File: config.mk
export PLATFORM = ihp-sg13g2
export DESIGN_NAME = imm_inst_packer_flat
export DESIGN_NICKNAME = d
export VERILOG_FILES = /design/src/rtl/imm_inst_packer_if.sv /design/src/rtl/imm_inst_packer.sv /design/src/flat_wrapper.sv
export SDC_FILE = /design/constraint.sdc
export NUM_CORES = 1
export LEC_CHECK = 0
export ABC_AREA = 1
export BUFFER_PORTS_ARGS = -buffer_cell sg13g2_buf_2
export CORE_MARGIN = 24
export CORE_UTILIZATION = 40
export CTS_CLUSTER_SIZE = 6
export DETAILED_ROUTE_END_ITERATION = 10
export GPL_ROUTABILITY_DRIVEN = 1
export PLACE_DENSITY_LB_ADDON = 0.08
export SETUP_SLACK_MARGIN = 0.02
export SLEW_MARGIN = 10
export SYNTH_ARGS = -nofsm -noshare
export SYNTH_HDL_FRONTEND = slang
export SYNTH_SLANG_ARGS = --single-unit
File: constraint.sdc
create_clock -name clk -period 2.3 [get_ports clk]
set_clock_uncertainty 0.15 [all_clocks]
set_input_delay 0.345 -clock clk [delete_from_list [all_inputs] [get_ports clk]]
set_output_delay 0.345 -clock clk [all_outputs]
set_load 0.02 [all_outputs]
File: src/rtl/imm_inst_packer_if.sv
// rtl/imm_inst_packer_if.sv - request and instruction-memory write bus for imm_inst_packer
// Also provides the shared immediate-format codes (IS_I/IS_S/IS_B/IS_U/IS_J).
`ifndef IS_I
`define IS_I 3'd0
`endif
`ifndef IS_S
`define IS_S 3'd1
`endif
`ifndef IS_B
`define IS_B 3'd2
`endif
`ifndef IS_U
`define IS_U 3'd3
`endif
`ifndef IS_J
`define IS_J 3'd4
`endif

interface imm_inst_packer_if;
  logic        req_valid;
  logic        req_ready;
  logic [2:0]  req_imm_src;
  logic [6:0]  req_opcode;
  logic [4:0]  req_rd;
  logic [2:0]  req_funct3;
  logic [4:0]  req_rs1;
  logic [4:0]  req_rs2;
  logic [31:0] req_imm;
  logic        imem_we;
  logic [31:0] imem_addr;
  logic [31:0] imem_wdata;
  logic        imem_ack;

  modport master (
    output req_valid, req_imm_src, req_opcode, req_rd, req_funct3, req_rs1, req_rs2, req_imm,
    input  req_ready,
    input  imem_we, imem_addr, imem_wdata,
    output imem_ack
  );

  modport slave (
    input  req_valid, req_imm_src, req_opcode, req_rd, req_funct3, req_rs1, req_rs2, req_imm,
    output req_ready,
    output imem_we, imem_addr, imem_wdata,
    input  imem_ack
  );
endinterface

File: src/rtl/imm_inst_packer.sv
// rtl/imm_inst_packer.sv - packs immediate + fields into RV32 words and writes them to imem
// Optional SELF_CHECK_EN: second PACK cycle re-extracts the immediate and rejects mismatches.
module imm_inst_packer #(
  parameter logic [31:0] BASE_ADDR = 32'h0000_0000,
  parameter int          DEPTH     = 256,
  parameter int          CNT_W     = 9
) (
  input  logic             clk,
  input  logic             rst_n,
  input  logic             clear,
  imm_inst_packer_if.slave bus,
  output logic [CNT_W-1:0] wr_count,
  output logic             full,
  output logic             err,
  output logic [2:0]       err_code
);

  typedef enum logic [1:0] {IDLE, PACK, CHK, WRITE} state_t;

  state_t      state_q, state_d;
  logic [2:0]  src_q;
  logic [6:0]  op_q;
  logic [4:0]  rd_q, rs1_q, rs2_q;
  logic [2:0]  f3_q;
  logic [31:0] imm_q, wdata_q, addr_q, packed_word;
  logic [2:0]  pack_code;
  logic        accept;

  assign full           = (wr_count == CNT_W'(DEPTH));
  assign accept         = bus.req_valid && bus.req_ready;
  assign bus.imem_addr  = addr_q;
  assign bus.imem_wdata = wdata_q;

  // Misalignment takes priority over range for B and J.
  always_comb begin
    packed_word = 32'h0;
    pack_code   = 3'd0;
    case (src_q)
      `IS_I: begin
        packed_word = {imm_q[11:0], rs1_q, f3_q, rd_q, op_q};
        if (imm_q[31:11] != {21{imm_q[11]}}) pack_code = 3'd1;
      end
      `IS_S: begin
        packed_word = {imm_q[11:5], rs2_q, rs1_q, f3_q, imm_q[4:0], op_q};
        if (imm_q[31:11] != {21{imm_q[11]}}) pack_code = 3'd1;
      end
      `IS_B: begin
        packed_word = {imm_q[12], imm_q[10:5], rs2_q, rs1_q, f3_q, imm_q[4:1], imm_q[11], op_q};
        if (imm_q[0])                             pack_code = 3'd3;
        else if (imm_q[31:12] != {20{imm_q[12]}}) pack_code = 3'd1;
      end
      `IS_U: begin
        packed_word = {imm_q[31:12], rd_q, op_q};
        if (imm_q[11:0] != 12'h0) pack_code = 3'd1;
      end
      `IS_J: begin
        packed_word = {imm_q[20], imm_q[10:1], imm_q[11], imm_q[19:12], rd_q, op_q};
        if (imm_q[0])                             pack_code = 3'd3;
        else if (imm_q[31:20] != {12{imm_q[20]}}) pack_code = 3'd1;
      end
      default: pack_code = 3'd2;
    endcase
  end

`ifdef SELF_CHECK_EN
  logic [31:0] reimm;
  logic        mismatch;
  always_comb begin
    reimm = 32'h0;
    case (src_q)
      `IS_I:   reimm = {{20{wdata_q[31]}}, wdata_q[31:20]};
      `IS_S:   reimm = {{20{wdata_q[31]}}, wdata_q[31:25], wdata_q[11:7]};
      `IS_B:   reimm = {{20{wdata_q[31]}}, wdata_q[7], wdata_q[30:25], wdata_q[11:8], 1'b0};
      `IS_U:   reimm = {wdata_q[31:12], 12'h0};
      `IS_J:   reimm = {{12{wdata_q[31]}}, wdata_q[19:12], wdata_q[20], wdata_q[30:21], 1'b0};
      default: reimm = 32'h0;
    endcase
  end
  assign mismatch = (reimm != imm_q);
`endif

  always_ff @(posedge clk or negedge rst_n) begin
    if (!rst_n) state_q <= IDLE;
    else        state_q <= state_d;
  end

  always_comb begin
    state_d = state_q;
    case (state_q)
      IDLE: if (accept) state_d = PACK;
      PACK: begin
        if (pack_code != 3'd0) state_d = IDLE;
`ifdef SELF_CHECK_EN
        else                   state_d = CHK;
`else
        else                   state_d = WRITE;
`endif
      end
`ifdef SELF_CHECK_EN
      CHK:   state_d = mismatch ? IDLE : WRITE;
`endif
      WRITE: if (bus.imem_ack) state_d = IDLE;
      default: state_d = IDLE;
    endcase
    if (clear) state_d = IDLE;
  end

  // clear blocks the handshake so a simultaneous request is never half-accepted.
  always_comb begin
    bus.req_ready = rst_n && !clear && (state_q == IDLE) && !full;
    bus.imem_we   = (state_q == WRITE);
  end

  always_ff @(posedge clk or negedge rst_n) begin
    if (!rst_n) begin
      src_q    <= 3'd0;
      op_q     <= 7'd0;
      rd_q     <= 5'd0;
      f3_q     <= 3'd0;
      rs1_q    <= 5'd0;
      rs2_q    <= 5'd0;
      imm_q    <= 32'h0;
      wdata_q  <= 32'h0;
      addr_q   <= BASE_ADDR;
      wr_count <= '0;
      err      <= 1'b0;
      err_code <= 3'd0;
    end else begin
      err <= 1'b0;
      if (clear) begin
        addr_q   <= BASE_ADDR;
        wr_count <= '0;
        err_code <= 3'd0;
      end else begin
        case (state_q)
          IDLE: if (accept) begin
            src_q <= bus.req_imm_src;
            op_q  <= bus.req_opcode;
            rd_q  <= bus.req_rd;
            f3_q  <= bus.req_funct3;
            rs1_q <= bus.req_rs1;
            rs2_q <= bus.req_rs2;
            imm_q <= bus.req_imm;
          end
          PACK: begin
            if (pack_code != 3'd0) begin
              err      <= 1'b1;
              err_code <= pack_code;
            end else begin
              err_code <= 3'd0;
              wdata_q  <= packed_word;
            end
          end
`ifdef SELF_CHECK_EN
          CHK: if (mismatch) begin
            err      <= 1'b1;
            err_code <= 3'd4;
          end
`endif
          WRITE: if (bus.imem_ack) begin
            addr_q   <= addr_q + 32'd4;
            wr_count <= wr_count + 1'b1;
          end
          default: ;
        endcase
      end
    end
  end

endmodule

File: src/flat_wrapper.sv
// flat-port wrapper written by rule: the top's interface ports become plain ports
module imm_inst_packer_flat 
#(
  parameter logic [31:0] BASE_ADDR = 32'h0000_0000,
  parameter int          DEPTH     = 256,
  parameter int          CNT_W     = 9
)
  (clk, rst_n, clear, wr_count, full, err, err_code, bus_req_valid, bus_req_imm_src, bus_req_opcode, bus_req_rd, bus_req_funct3, bus_req_rs1, bus_req_rs2, bus_req_imm, bus_req_ready, bus_imem_we, bus_imem_addr, bus_imem_wdata, bus_imem_ack);
  imm_inst_packer_if bus_i ();
  input  logic clk;
  input  logic rst_n;
  input  logic clear;
  output logic [CNT_W-1:0] wr_count;
  output logic full;
  output logic err;
  output logic [2:0] err_code;
  input wire logic [$bits(bus_i.req_valid)-1:0] bus_req_valid;
  input wire logic [$bits(bus_i.req_imm_src)-1:0] bus_req_imm_src;
  input wire logic [$bits(bus_i.req_opcode)-1:0] bus_req_opcode;
  input wire logic [$bits(bus_i.req_rd)-1:0] bus_req_rd;
  input wire logic [$bits(bus_i.req_funct3)-1:0] bus_req_funct3;
  input wire logic [$bits(bus_i.req_rs1)-1:0] bus_req_rs1;
  input wire logic [$bits(bus_i.req_rs2)-1:0] bus_req_rs2;
  input wire logic [$bits(bus_i.req_imm)-1:0] bus_req_imm;
  output wire logic [$bits(bus_i.req_ready)-1:0] bus_req_ready;
  output wire logic [$bits(bus_i.imem_we)-1:0] bus_imem_we;
  output wire logic [$bits(bus_i.imem_addr)-1:0] bus_imem_addr;
  output wire logic [$bits(bus_i.imem_wdata)-1:0] bus_imem_wdata;
  input wire logic [$bits(bus_i.imem_ack)-1:0] bus_imem_ack;
  assign bus_i.req_valid = bus_req_valid;
  assign bus_i.req_imm_src = bus_req_imm_src;
  assign bus_i.req_opcode = bus_req_opcode;
  assign bus_i.req_rd = bus_req_rd;
  assign bus_i.req_funct3 = bus_req_funct3;
  assign bus_i.req_rs1 = bus_req_rs1;
  assign bus_i.req_rs2 = bus_req_rs2;
  assign bus_i.req_imm = bus_req_imm;
  assign bus_req_ready = bus_i.req_ready;
  assign bus_imem_we = bus_i.imem_we;
  assign bus_imem_addr = bus_i.imem_addr;
  assign bus_imem_wdata = bus_i.imem_wdata;
  assign bus_i.imem_ack = bus_imem_ack;
  imm_inst_packer #(.BASE_ADDR(BASE_ADDR), .DEPTH(DEPTH), .CNT_W(CNT_W)) u_core (.clk(clk), .rst_n(rst_n), .clear(clear), .bus(bus_i), .wr_count(wr_count), .full(full), .err(err), .err_code(err_code));
endmodule
# Word level (Yosys, flattened, before mapping)
# Cells that the tools add are included.
dict set report totals {
  reg_bits 139
  input_bits 65
  output_inout_bits 80
  word_cells 72
}
dict set report op_classes {
  n_addsub 2
  n_eq_ne 12
  mux 25
  bitwise_logic 2
  reduce_logical 18
}
# cell count
set op_table {}
lappend op_table {{32-bit one-hot mux with 5 select lines} 1}
lappend op_table {{32-bit 2-to-1 mux} 3}
lappend op_table {{32-bit by 3-bit adder with 32-bit output, second input constant} 1}
lappend op_table {{9-bit 2-to-1 mux} 3}
lappend op_table {{20-bit != test} 1}
lappend op_table {{19-bit != test} 1}
lappend op_table {{3-bit 2-to-1 mux} 5}
lappend op_table {{3-bit one-hot mux with 4 select lines} 1}
lappend op_table {{12-bit nonzero test} 1}
lappend op_table {{11-bit != test} 1}
lappend op_table {{9-bit by 1-bit adder with 9-bit output, second input constant} 1}
lappend op_table {{9-bit equality test, second input constant} 1}
lappend op_table {{2-bit 2-to-1 mux} 4}
lappend op_table {{1-bit 2-to-1 mux} 7}
lappend op_table {{3-bit by 2-bit equality test with 1-bit output, second input constant} 2}
lappend op_table {{3-bit by 2-bit != test with 1-bit output, second input constant} 2}
lappend op_table {{2-bit one-hot mux with 3 select lines} 1}
lappend op_table {{3-bit AND reduction} 2}
lappend op_table {{2-bit nonzero test} 3}
lappend op_table {{1-bit logical AND} 4}
lappend op_table {{2-bit AND reduction} 2}
lappend op_table {{3-bit by 1-bit equality test with 1-bit output, second input constant} 1}
lappend op_table {{3-bit equality test, second input constant} 1}
lappend op_table {{3-bit logical NOT} 1}
lappend op_table {{other kinds (7)} 9}

# Depth between registers and ports, before layout
# Gate-level depths: netlist (run 1).
dict set report logic_depth {
  ltp_word 8
  depth_mapped 16
  mapped_depth_nobuf 14
}

# Worst setup path after synthesis (run 1)
# No wires, ideal clock.
dict set report synth_timing {
  kind {input-to-reg}
  from {in bus_imem_ack}
  to {reg u_core.addr_q[24], in the netlist u_core.bus.imem_addr[24]}
  arrival_time_ns 1.664
  t_required_ns 2.032
  setup_slack_ns 0.368
  cell_stages 12
  path_cell_list {nor2b_2 buf_8 nand3_1 nor3_2 nand4_1 nor3_2 nand4_1 nor3_2 nand3_1 nand2_1 nand2_2 nor2b_2}
}
dict set report synth_between {
  elab_chain_cells 2
}
# element line
set synth_rtl {}
lappend synth_rtl {{from (decl)} flat_wrapper.sv:29} ;# input wire logic [$bits(bus_i.imem_ack)-1:0] bus_imem_ack;
lappend synth_rtl {{2-bit nonzero test (no line)} --}
lappend synth_rtl {{2-bit AND reduction (no line)} --}
lappend synth_rtl {{to (signal assigned)} imm_inst_packer.sv:161} ;# addr_q <= addr_q + 32'd4;
lappend synth_rtl {{to (decl)} imm_inst_packer.sv:25} ;# logic [31:0] imm_q, wdata_q, addr_q, packed_word;
# Every way passes these cells.
# A chain may end at the register's enable or synchronous reset.

# Worst setup path after layout (run 1)
dict set report layout_timing {
  from {reg u_core.addr_q[2], in the netlist u_core.bus.imem_addr[2]}
  to {reg u_core.addr_q[24], in the netlist u_core.bus.imem_addr[24]}
}
dict set report layout_between {
  elab_chain_cells 4
}
# element line
set layout_rtl {}
lappend layout_rtl {{32-bit by 3-bit adder with 32-bit output} imm_inst_packer.sv:161}
lappend layout_rtl {{32-bit 2-to-1 mux} imm_inst_packer.sv:160} ;# WRITE: if (bus.imem_ack) begin
lappend layout_rtl {{32-bit 2-to-1 mux} imm_inst_packer.sv:135} ;# case (state_q)
lappend layout_rtl {{32-bit 2-to-1 mux} imm_inst_packer.sv:130} ;# if (clear) begin
# Every way passes these cells. The select of a mux whose other input is x is not followed.

==> metrics, run 1 <==
status=finished, violations left; failing checks=fanout limit; Slew HR=87.5%; DRC=0; flop and latch count out of synthesis=136; Layout area overhead=32.0%; Core Region=27200 sq um; Leak=875 nW; antenna fix cells=0; vias in the first global route=5501; tap cell count=0; Worst setup SP type=flip-flop; layout cell share with drive strength beyond 1=22.4%; Unique masters post-synth=29; clk sinks=136; Power Dens Cells=562 nW/um^2; fin. max-slew vios=0; Fill cells=1512; Final setup viols=0; unrepaired setup endpoints after global routing=no; Tcrit/Tclk final=88.6%; capture point of the worst reg-to-reg path=u_core.bus.imem_addr[24]; Synth warnings=1; GRT Overall Usage=7.53%; hold_sp=bus_req_imm_src[0]; most frequent cells in the layout=buf_2 (145), dfrbpq_1 (136), nor2_1 (89); gpl congestion=0.523; max_cap viols=0; total power=0.00833 W; CTS buffer count=49; fin crit period=2.04 ns; critical path arrival=2.13 ns; CP Capture Type=flip-flop; final core occ=54.5%; Hold WS=0.0228 ns; Layout Nets=962; Register Area=6660 sq um; setup TNS=0 ns; hold worst-path end=u_core.src_q[0]; die area=46500 sq um; IO Port Bufs=141; Peak VDD IR=8.37 mV; Syn Inst Count=634; Clock Root Buffer=buf_8; worst endpoint required time=2.40 ns; via count=5294; Ports=145; Worst-path clk slew=0.02 ns; Main synth FF type=dfrbpq_1; Max clock buf depth=3; largest net degree at the start of global routing=17; Critical Path Source=u_core.bus.imem_addr[2]; synthesized area=11200 sq um; commonest non-fill, non-tap cell in the layout=buf_2; HP Class=in -> reg; DRT Pass-1 Iters=4; part of the Yosys area used for sequential elements=59.3%; worst slew pin tran=0.312 ns; average via count per standard cell=5.86; H-Tree Depth=5; Routed Antenna Nets=0; first-pass GRT wire length=39.0 mm; fmax=491 MHz; WL final=25.9 mm; Initial Util=41.3%; reg-to-reg setup timing slack=0.26 ns; 1st-iter DRT viols=237; CTS tree=done; Remaining Overflow, GRT=0; reg2reg start=u_core.bus.imem_addr[2]; pins over their fanout limit=1; CP max FO=5; Crit Path Class=reg -> reg; multi-input logic area=3990 sq um; worst r2r path cells=12; overall die height=216 um; # rows=43; worst skew pair latency=0.37 ns; HPWL after DPL=20.3 mm; routed length per instance=28.7 um; Synth Area per Inst=17.7 sq um; final hold vios=0; Worst Hold Depth=3; initial antenna violation count=0; die width=216 um
==> sequential cells by signal, indices dropped and copies added, names as in the netlist <==
| register | cells |
|---|---|
| u_core.bus.imem_addr | 30 |
| u_core.bus.imem_wdata | 32 |
| u_core.err | 1 |
| u_core.err_code | 2 |
| u_core.f3_q | 3 |
| u_core.imm_q | 32 |
| u_core.op_q | 7 |
| u_core.rd_q | 5 |
| u_core.rs1_q | 5 |
| u_core.rs2_q | 5 |
| u_core.src_q | 3 |
| u_core.state_q | 2 |
| u_core.wr_count | 9 |
==> area by class of cell <==
class	instances	area share, %
tie	3	0.147
timing repair buffer	238	15.3
sequential	136	44.9
inverter	64	2.35
multi-input combinational	405	26.9
clock buffer	49	10.1
clock inverter	8	0.294
==> report_power, final <==
group | total [W] | internal [W] | switching [W]
sequential | 0.00424 | 0.00398 | 0.000267
combinational | 0.00117 | 0.000518 | 0.000650
clock | 0.00292 | 0.00207 | 0.000851
==> worst max-delay path, stage by stage, from the launching register on <==
cell      delay [ns]
dfrbpq_1        0.21
nand2_1         0.09
nor2_2          0.10
nand3_1         0.15
nor3_2          0.15
nand4_1         0.21
nor3_2          0.17
nand4_1         0.21
nor3_2          0.18
nand3_1         0.13
nand2_1         0.07
nand2_2         0.05
nor2b_2         0.04
==> synth_stat cells (3+ instances only) <==
| cell | count | area (sq um) |
|---|---|---|
| dfrbpq_1 | 136 | 6660 |
| nor2_1 | 89 | 646 |
| inv_1 | 64 | 348 |
| a21oi_1 | 56 | 508 |
| nand2_1 | 54 | 392 |
| mux2_1 | 46 | 835 |
| nor3_1 | 38 | 345 |
| o21ai_1 | 32 | 290 |
| a22oi_1 | 27 | 293 |
| buf_1 | 26 | 189 |
| nand3_1 | 16 | 145 |
| nand4_1 | 11 | 120 |
| nor4_1 | 6 | 65.3 |
| nor2b_1 | 5 | 45.4 |
| a21o_1 | 4 | 50.8 |
| nor3_2 | 3 | 49.0 |
==> stage by stage <==
step | std cells | setup WS (ns) | instance area (sq um)
after floorplan | 636 | 0.368 | 11300
after global placement | 815 | 0.148 | 12800
after detailed placement | 815 | 0.106 | 12800
after CTS | 889 | 0.220 | 14600
after global routing | 903 | 0.0615 | 14800
final | 903 | 0.263 | 14800
==> what timing repair did <==
item	in CTS	in global routing
resized for setup	0	0
setup buffers	0	1
endpoints found under the setup margin	0	1
endpoints found under the hold margin	17	13
hold buffers	17	13
==> metal layers <==
metal	track usage, %	vias up	routed length [um]
Metal5	0	-	14
Metal4	0	2	316
Metal3	11.8	64	11400
Metal2	19.1	2419	14200
Metal1	-	2809	-
==> cell families (layout without fill, tap and decap cells) <==
group / Yosys count / count (layout) / synth area share (%)
and+or+nand+nor: 238 / 238 / 17.7
DFF: 136 / 136 / 59.3
AOI/OAI and AO/OA: 121 / 121 / 10.4
buffers and inverters: 92 / 359 / 5.12
muxes: 46 / 46 / 7.43
other: 1 / 3 / 0.0646
==> how the worst max path moves through the flow <==
stage / endpoint / slack [ns] / depth (start not counted)
4_1_cts: u_core.bus.imem_addr[24] / 0.22 / 12
3_5_place_dp: u_core.bus.imem_addr[24] / 0.11 / 12
3_3_place_gp: u_core.bus.imem_addr[24] / 0.15 / 12
2_1_floorplan: u_core.bus.imem_addr[24] / 0.37 / 12
6_report: u_core.bus.imem_addr[24] / 0.26 / 12
5_1_grt: u_core.bus.imem_addr[24] / 0.06 / 12
Note: power is estimated with default switching activity, not from simulation.
==> run 2: changes to the inputs <==
- GPL_TIMING_DRIVEN: not set -> 0
==> run 2 against run 1 <==
Compared with the run above:
- the flow still finishes with violations (fanout limit)
- total power increased by 0.40%
- count of clock-buffer cells in the layout stayed put
- critical path depth increased by 2
- via count up 4.2%
- design area rose by 0.26%
- worst setup slack got worse by 0.14 ns
- combinational power barely moved
- die area unchanged
- first-iteration DRC count grew 13%
- global-route usage increased by 0.60 points
- worst hold slack worse by 0.0017 ns
- final cell count is 0.78% higher
- largest cell class unchanged
==> metrics, run 2 (synthesis results as in run 1) <==
Place WS=-0.400 ns (was 0.106 ns); GRT Overall Usage=8.13% (was 7.53%); unrepaired setup endpoints after global routing=yes (was no); DRT Pass-1 Iters=4 (unchanged); die width=216 um (unchanged); failing checks=fanout limit (unchanged); Worst-path clk slew=0.03 ns (was 0.02 ns); commonest non-fill, non-tap cell in the layout=buf_2 (unchanged); HP Class=in -> reg (unchanged); Crit-path slowest cell=dfrbpq_1 (unchanged); Power Dens Cells=562 nW/um^2 (about the same); pins over their fanout limit=1 (unchanged); initial antenna violation count=0 (unchanged); vias in the first global route=5710 (was 5501); Peak VDD IR=7.19 mV (was 8.37 mV); Slew HR=83.2% (was 87.5%); first-pass GRT wire length=41.6 mm (was 39.0 mm); final hold vios=0 (unchanged); total power=0.00836 W (was 0.00833 W); Routed Antenna Nets=0 (unchanged); CTS buffer count=49 (unchanged); Worst setup SP type=flip-flop (unchanged); antenna fix cells=0 (unchanged); Final setup viols=0 (unchanged); gpl congestion=0.523 (about the same); clk sinks=136 (unchanged); Hold WS=0.0211 ns (was 0.0228 ns); CP max FO=8 (was 5); die area=46500 sq um (unchanged); status=finished, violations left (unchanged); CP top delay family=simple AND/OR/NAND/NOR gates (unchanged); layout cell share with drive strength beyond 1=23.3% (was 22.4%); Initial Util=41.3% (unchanged); Remaining Overflow, GRT=0 (unchanged); Clock Root Buffer=buf_8 (unchanged); CP Capture Type=flip-flop (unchanged); H-Tree Depth=5 (unchanged); HPWL after DPL=22.4 mm (was 20.3 mm); CTS tree=done (unchanged); overall die height=216 um (unchanged); fin crit period=2.18 ns (was 2.04 ns); worst skew pair latency=0.37 ns (about the same); Tcrit/Tclk final=94.7% (was 88.6%); Layout area overhead=32.4% (was 32.0%); CP cell instances=nand2_2 > nor2b_2 > buf_8 > buf_4 > nand3_1 > nor3_2 > nand4_1 > nor3_2 > nand4_1 > nor3_2 > nand3_1 > nand2_1 > nand2_2 > nor2b_2 (was nand2_1 > nor2_2 > nand3_1 > nor3_2 > nand4_1 > nor3_2 > nand4_1 > nor3_2 > nand3_1 > nand2_1 > nand2_2 > nor2b_2); routed length per instance=31.2 um (was 28.7 um); tap cell count=0 (unchanged); Max clock buf depth=3 (unchanged); worst slew pin tran=0.422 ns (was 0.312 ns); WP buf/inv=2 (was 0); # rows=43 (unchanged); DRC=0 (unchanged); Critical Path Max Stage Delay=0.21 ns (about the same); Core Region=27200 sq um (unchanged); post-route setup slack=0.123 ns (was 0.263 ns); via count=5514 (was 5294); Fill cells=1509 (was 1512); max_cap viols=0 (unchanged); worst endpoint required time=2.40 ns (about the same); WL final=28.4 mm (was 25.9 mm); fin. max-slew vios=0 (unchanged); Final Instance Area=14900 sq um (was 14800 sq um); average via count per standard cell=6.06 (was 5.86); Crit Path Class=reg -> reg (unchanged); Post-DP Area=12900 sq um (was 12800 sq um); Layout Nets=969 (was 962); IO Port Bufs=141 (unchanged); Leak=874 nW (was 875 nW); Ports=145 (unchanged); 1st-iter DRT viols=267 (was 237); largest net degree at the start of global routing=17 (unchanged); critical path arrival=2.27 ns (was 2.13 ns); fmax=459 MHz (was 491 MHz); most used cell, CP=nor3_2 (unchanged); most frequent cells in the layout=buf_2 (148), dfrbpq_1 (136), nor2_1 (88) (was buf_2 (145), dfrbpq_1 (136), nor2_1 (89))
-- run 2: final timing paths --
kind,start,to,slack (ns),cells after the start
setup / recovery,u_core.state_q[1],u_core.bus.imem_addr[24],0.12,14
hold / removal,bus_req_imm[9],u_core.imm_q[9],0.02,2
setup reg to reg,u_core.state_q[1],u_core.bus.imem_addr[24],0.12,14
hold reg to reg,u_core.bus.imem_wdata[1],u_core.bus.imem_wdata[1],0.13,2
max in group asynchronous,rst_n,u_core.op_q[3],0.95,5
min in group asynchronous,rst_n,u_core.bus.imem_addr[30],0.39,3
-- run 2: what timing repair did --
item                                    in CTS  in global routing
endpoints found under the setup margin      15                 48
pin swaps                                    3                  8
cloned                                       0                  0
setup buffers                                3                  7
endpoints found under the hold margin       16                  5
hold buffers                                16                  5
gates resized for setup                      1                 12
-- run 2: layer usage --
metal	track usage [%]	wire [um]	vias up
Metal1	-	-	2816
Metal5	0	0	-
Metal3	12.5	12200	134
Metal2	21.0	15000	2564
Metal4	0	1120	0
-- run 2: cell type report --
cell class                      instances  area [sq um]  share of cell area [%]
Tie cell                                3          21.8                   0.146
Clock buffer                           49          1500                    10.1
Sequential cell                       136          6660                    44.8
Clock inverter                          8          43.5                   0.293
Timing Repair Buffer                  217          2040                    13.7
Buffer                                 28           227                    1.52
Multi-Input combinational cell        405          4020                    27.1
Inverter                               64           348                    2.34
-- run 2: report_power, final --
group          switching (W)  internal, W  total [W]
registers           0.000272      0.00397    0.00425
logic               0.000673     0.000518    0.00119
clock network       0.000856      0.00207    0.00293
-- run 2: stage by stage --
stage / cells / utilization, % / setup TNS [ns]
2_1_floorplan: 636 / - / 0
3_3_place_gp: 777 / 46.0 / -74.09
3_5_place_dp: 822 / 47.2 / -10.26
4_1_cts: 898 / 53.9 / 0
5_1_grt: 910 / 54.6 / -0.0213
6_report: 910 / 54.6 / 0
==> run 3: changes to the inputs <==
- CELL_PAD_IN_SITES_DETAIL_PLACEMENT: not set -> 1
- CELL_PAD_IN_SITES_GLOBAL_PLACEMENT: not set -> 2
- CORE_UTILIZATION: 40 -> 36
==> run 3 against run 2 <==
Compared with the run above:
- the flow still finishes with violations (fanout limit)
- final cell count increased by 2.3%
- clock power about the same
- combinational power increased by 4%
- highest routed layer is now Metal5
==> metrics, run 3 (synthesis results as in run 1) <==
CTS buffer count=49 (unchanged); WL final=31.1 mm (was 28.4 mm); antenna fix cells=0 (unchanged); Crit Path Class=reg -> reg (unchanged); worst endpoint required time=2.39 ns (was 2.40 ns); fmax=464 MHz (was 459 MHz); HP Class=in -> reg (unchanged); CTS tree=done (unchanged); first-pass GRT wire length=45.9 mm (was 41.6 mm); Worst-path clk slew=0.03 ns (about the same); Clock Power Share=35.0% (about the same); IO Port Bufs=141 (unchanged); Slew HR=82.6% (was 83.2%); fin crit period=2.16 ns (was 2.18 ns); Final Instance Area=15100 sq um (was 14900 sq um); GRT Overall Usage=8.13% (about the same); most frequent cells in the layout=buf_2 (148), dfrbpq_1 (136), nor2_1 (88) (unchanged); worst slew pin tran=0.437 ns (was 0.422 ns); CP max FO=8 (unchanged); Fill cells=2040 (was 1509); Layout area overhead=34.7% (was 32.4%); DRC=0 (unchanged); Worst setup SP type=flip-flop (unchanged); Crit-path slowest cell=dfrbpq_1 (unchanged); Critical Path Max Stage Delay=0.21 ns (about the same); Core Region=30700 sq um (was 27200 sq um); Routed Antenna Nets=0 (unchanged); fin. max-slew vios=0 (unchanged); Seq pwr share=50.3% (was 50.8%); via count=5520 (was 5514); Initial Util=36.6% (was 41.3%); H-Tree Depth=5 (unchanged); die area=50500 sq um (was 46500 sq um); CP Capture Type=flip-flop (unchanged); Logic pwr share=14.7% (was 14.2%); max_cap viols=0 (unchanged); final hold vios=0 (unchanged); CP cell instances=nand2_2 > nor2b_2 > buf_8 > buf_4 > nand3_1 > nor3_2 > buf_1 > buf_1 > buf_1 > buf_1 > buf_1 > buf_1 > buf_1 > buf_1 > buf_1 > buf_1 > nand2_1 > nor2b_1 > nor2_1 > nor3_1 (was nand2_2 > nor2b_2 > buf_8 > buf_4 > nand3_1 > nor3_2 > nand4_1 > nor3_2 > nand4_1 > nor3_2 > nand3_1 > nand2_1 > nand2_2 > nor2b_2); pins over their fanout limit=1 (unchanged); Leak=1000 nW (was 874 nW); gpl congestion=0.537 (was 0.523); initial antenna violation count=0 (unchanged); tap cell count=0 (unchanged); Clock Root Buffer=buf_8 (unchanged); commonest non-fill, non-tap cell in the layout=buf_2 (unchanged); 1st-iter DRT viols=192 (was 267); vias in the first global route=5998 (was 5710); most used cell, CP=buf_1 (was nor3_2); average via count per standard cell=5.93 (was 6.06); sw power=0.00188 W (was 0.00180 W); routed length per instance=33.4 um (was 31.2 um); HPWL after DPL=24.7 mm (was 22.4 mm); largest net degree at the start of global routing=17 (unchanged); Remaining Overflow, GRT=0 (unchanged); Peak VDD IR=5.03 mV (was 7.19 mV); Layout Nets=990 (was 969); # rows=46 (was 43); Post-DP Area=12900 sq um (about the same); DRT Pass-1 Iters=4 (unchanged); layout cell share with drive strength beyond 1=22.8% (was 23.3%); status=finished, violations left (unchanged); Final setup viols=0 (unchanged); CP top delay family=buffers and inverters (was simple AND/OR/NAND/NOR gates); unrepaired setup endpoints after global routing=yes (unchanged); switching part of the total=22.2% (was 21.5%); Max clock buf depth=3 (unchanged); Power Dens Cells=559 nW/um^2 (was 562 nW/um^2); P_int=0.00658 W (was 0.00656 W); Ports=145 (unchanged); worst skew pair latency=0.37 ns (about the same); die width=225 um (was 216 um); setup TNS=0 ns (unchanged); failing checks=fanout limit (unchanged); overall die height=225 um (was 216 um); clk sinks=136 (unchanged); Tcrit/Tclk final=93.7% (was 94.7%); WP buf/inv=12 (was 2); critical path arrival=2.24 ns (was 2.27 ns)
==> run 3: changes by cell type in the layout (fill, tap and decap cells not counted) <==
cell,delta
dlygate4sd3_1,+13
buf_1,+7
nor4_1,+2
nor4_2,-2
buf_4,+1
inv_1,-1
inv_2,+1
==> run 3: metal layers <==
layer / wire length [um] / share of wire, % / track usage [%]
Metal2: 17600 / 57 / 21.2
Metal3: 13000 / 42 / 12.3
Metal5: 7 / 0.023 / 0
Metal4: 479 / 1.5 / 0
==> run 3: timing repair <==
action,in CTS,in global routing
endpoints found under the hold margin,22,12
pin swaps,6,5
gates resized for setup,4,9
setup buffers,6,11
hold buffers,22,12
endpoints found under the setup margin,22,42
==> run 3: layout make-up <==
class                           instances  area (sq um)  area share [%]
Inverter                               64           350            2.31
Timing Repair Buffer                  238          2320            15.3
Tie cell                                3          21.8           0.144
Buffer                                 28           229            1.51
Multi-Input combinational cell        405          4000            26.5
Clock buffer                           49          1500            9.94
Sequential cell                       136          6660            44.0
Clock inverter                          8          43.5           0.288
==> run 3: tightest hold or removal path: stages <==
cell and delay, ns:
buf_2 0.05, nor2_1 0.04, a21oi_1 0.04
==> run 3: path summary, 6_finish.rpt <==
kind / end / slack (ns) / cells past startpoint / from
max: u_core.bus.imem_addr[11] / 0.14 / 20 / u_core.state_q[1]
min: u_core.imm_q[20] / 0.02 / 3 / bus_req_imm[20]
max reg2reg: u_core.bus.imem_addr[11] / 0.14 / 20 / u_core.state_q[1]
min reg2reg: u_core.bus.imem_wdata[2] / 0.14 / 2 / u_core.bus.imem_wdata[2]
max in group asynchronous: u_core.bus.imem_addr[6] / 0.97 / 5 / rst_n
min in group asynchronous: u_core.state_q[1] / 0.43 / 3 / rst_n
==> run 3: through the flow <==
step                setup WS (ns)  util [%]  std cells  total power [W]  hold WS, ns
global placement            -1.06      40.8        777          0.00545        0.128
detailed placement         -0.516      41.9        824          0.00550        0.130
floorplan                   0.368         -        636          0.00487        0.121
global route              -0.0526      49.3        931          0.00879     -0.00222
finish                      0.144      49.3        931          0.00846       0.0172
CTS                        0.0623      48.3        909          0.00849     0.000232
==> run 3: power groups by stage <==
stage	combinational (W)	sequential (W)	clock, W
after detailed placement	0.00122	0.00428	0
after global routing	0.00138	0.00431	0.00309
after floorplan	0.000527	0.00434	0
final	0.00124	0.00426	0.00296
after CTS	0.00125	0.00426	0.00298
after global placement	0.00116	0.00429	0
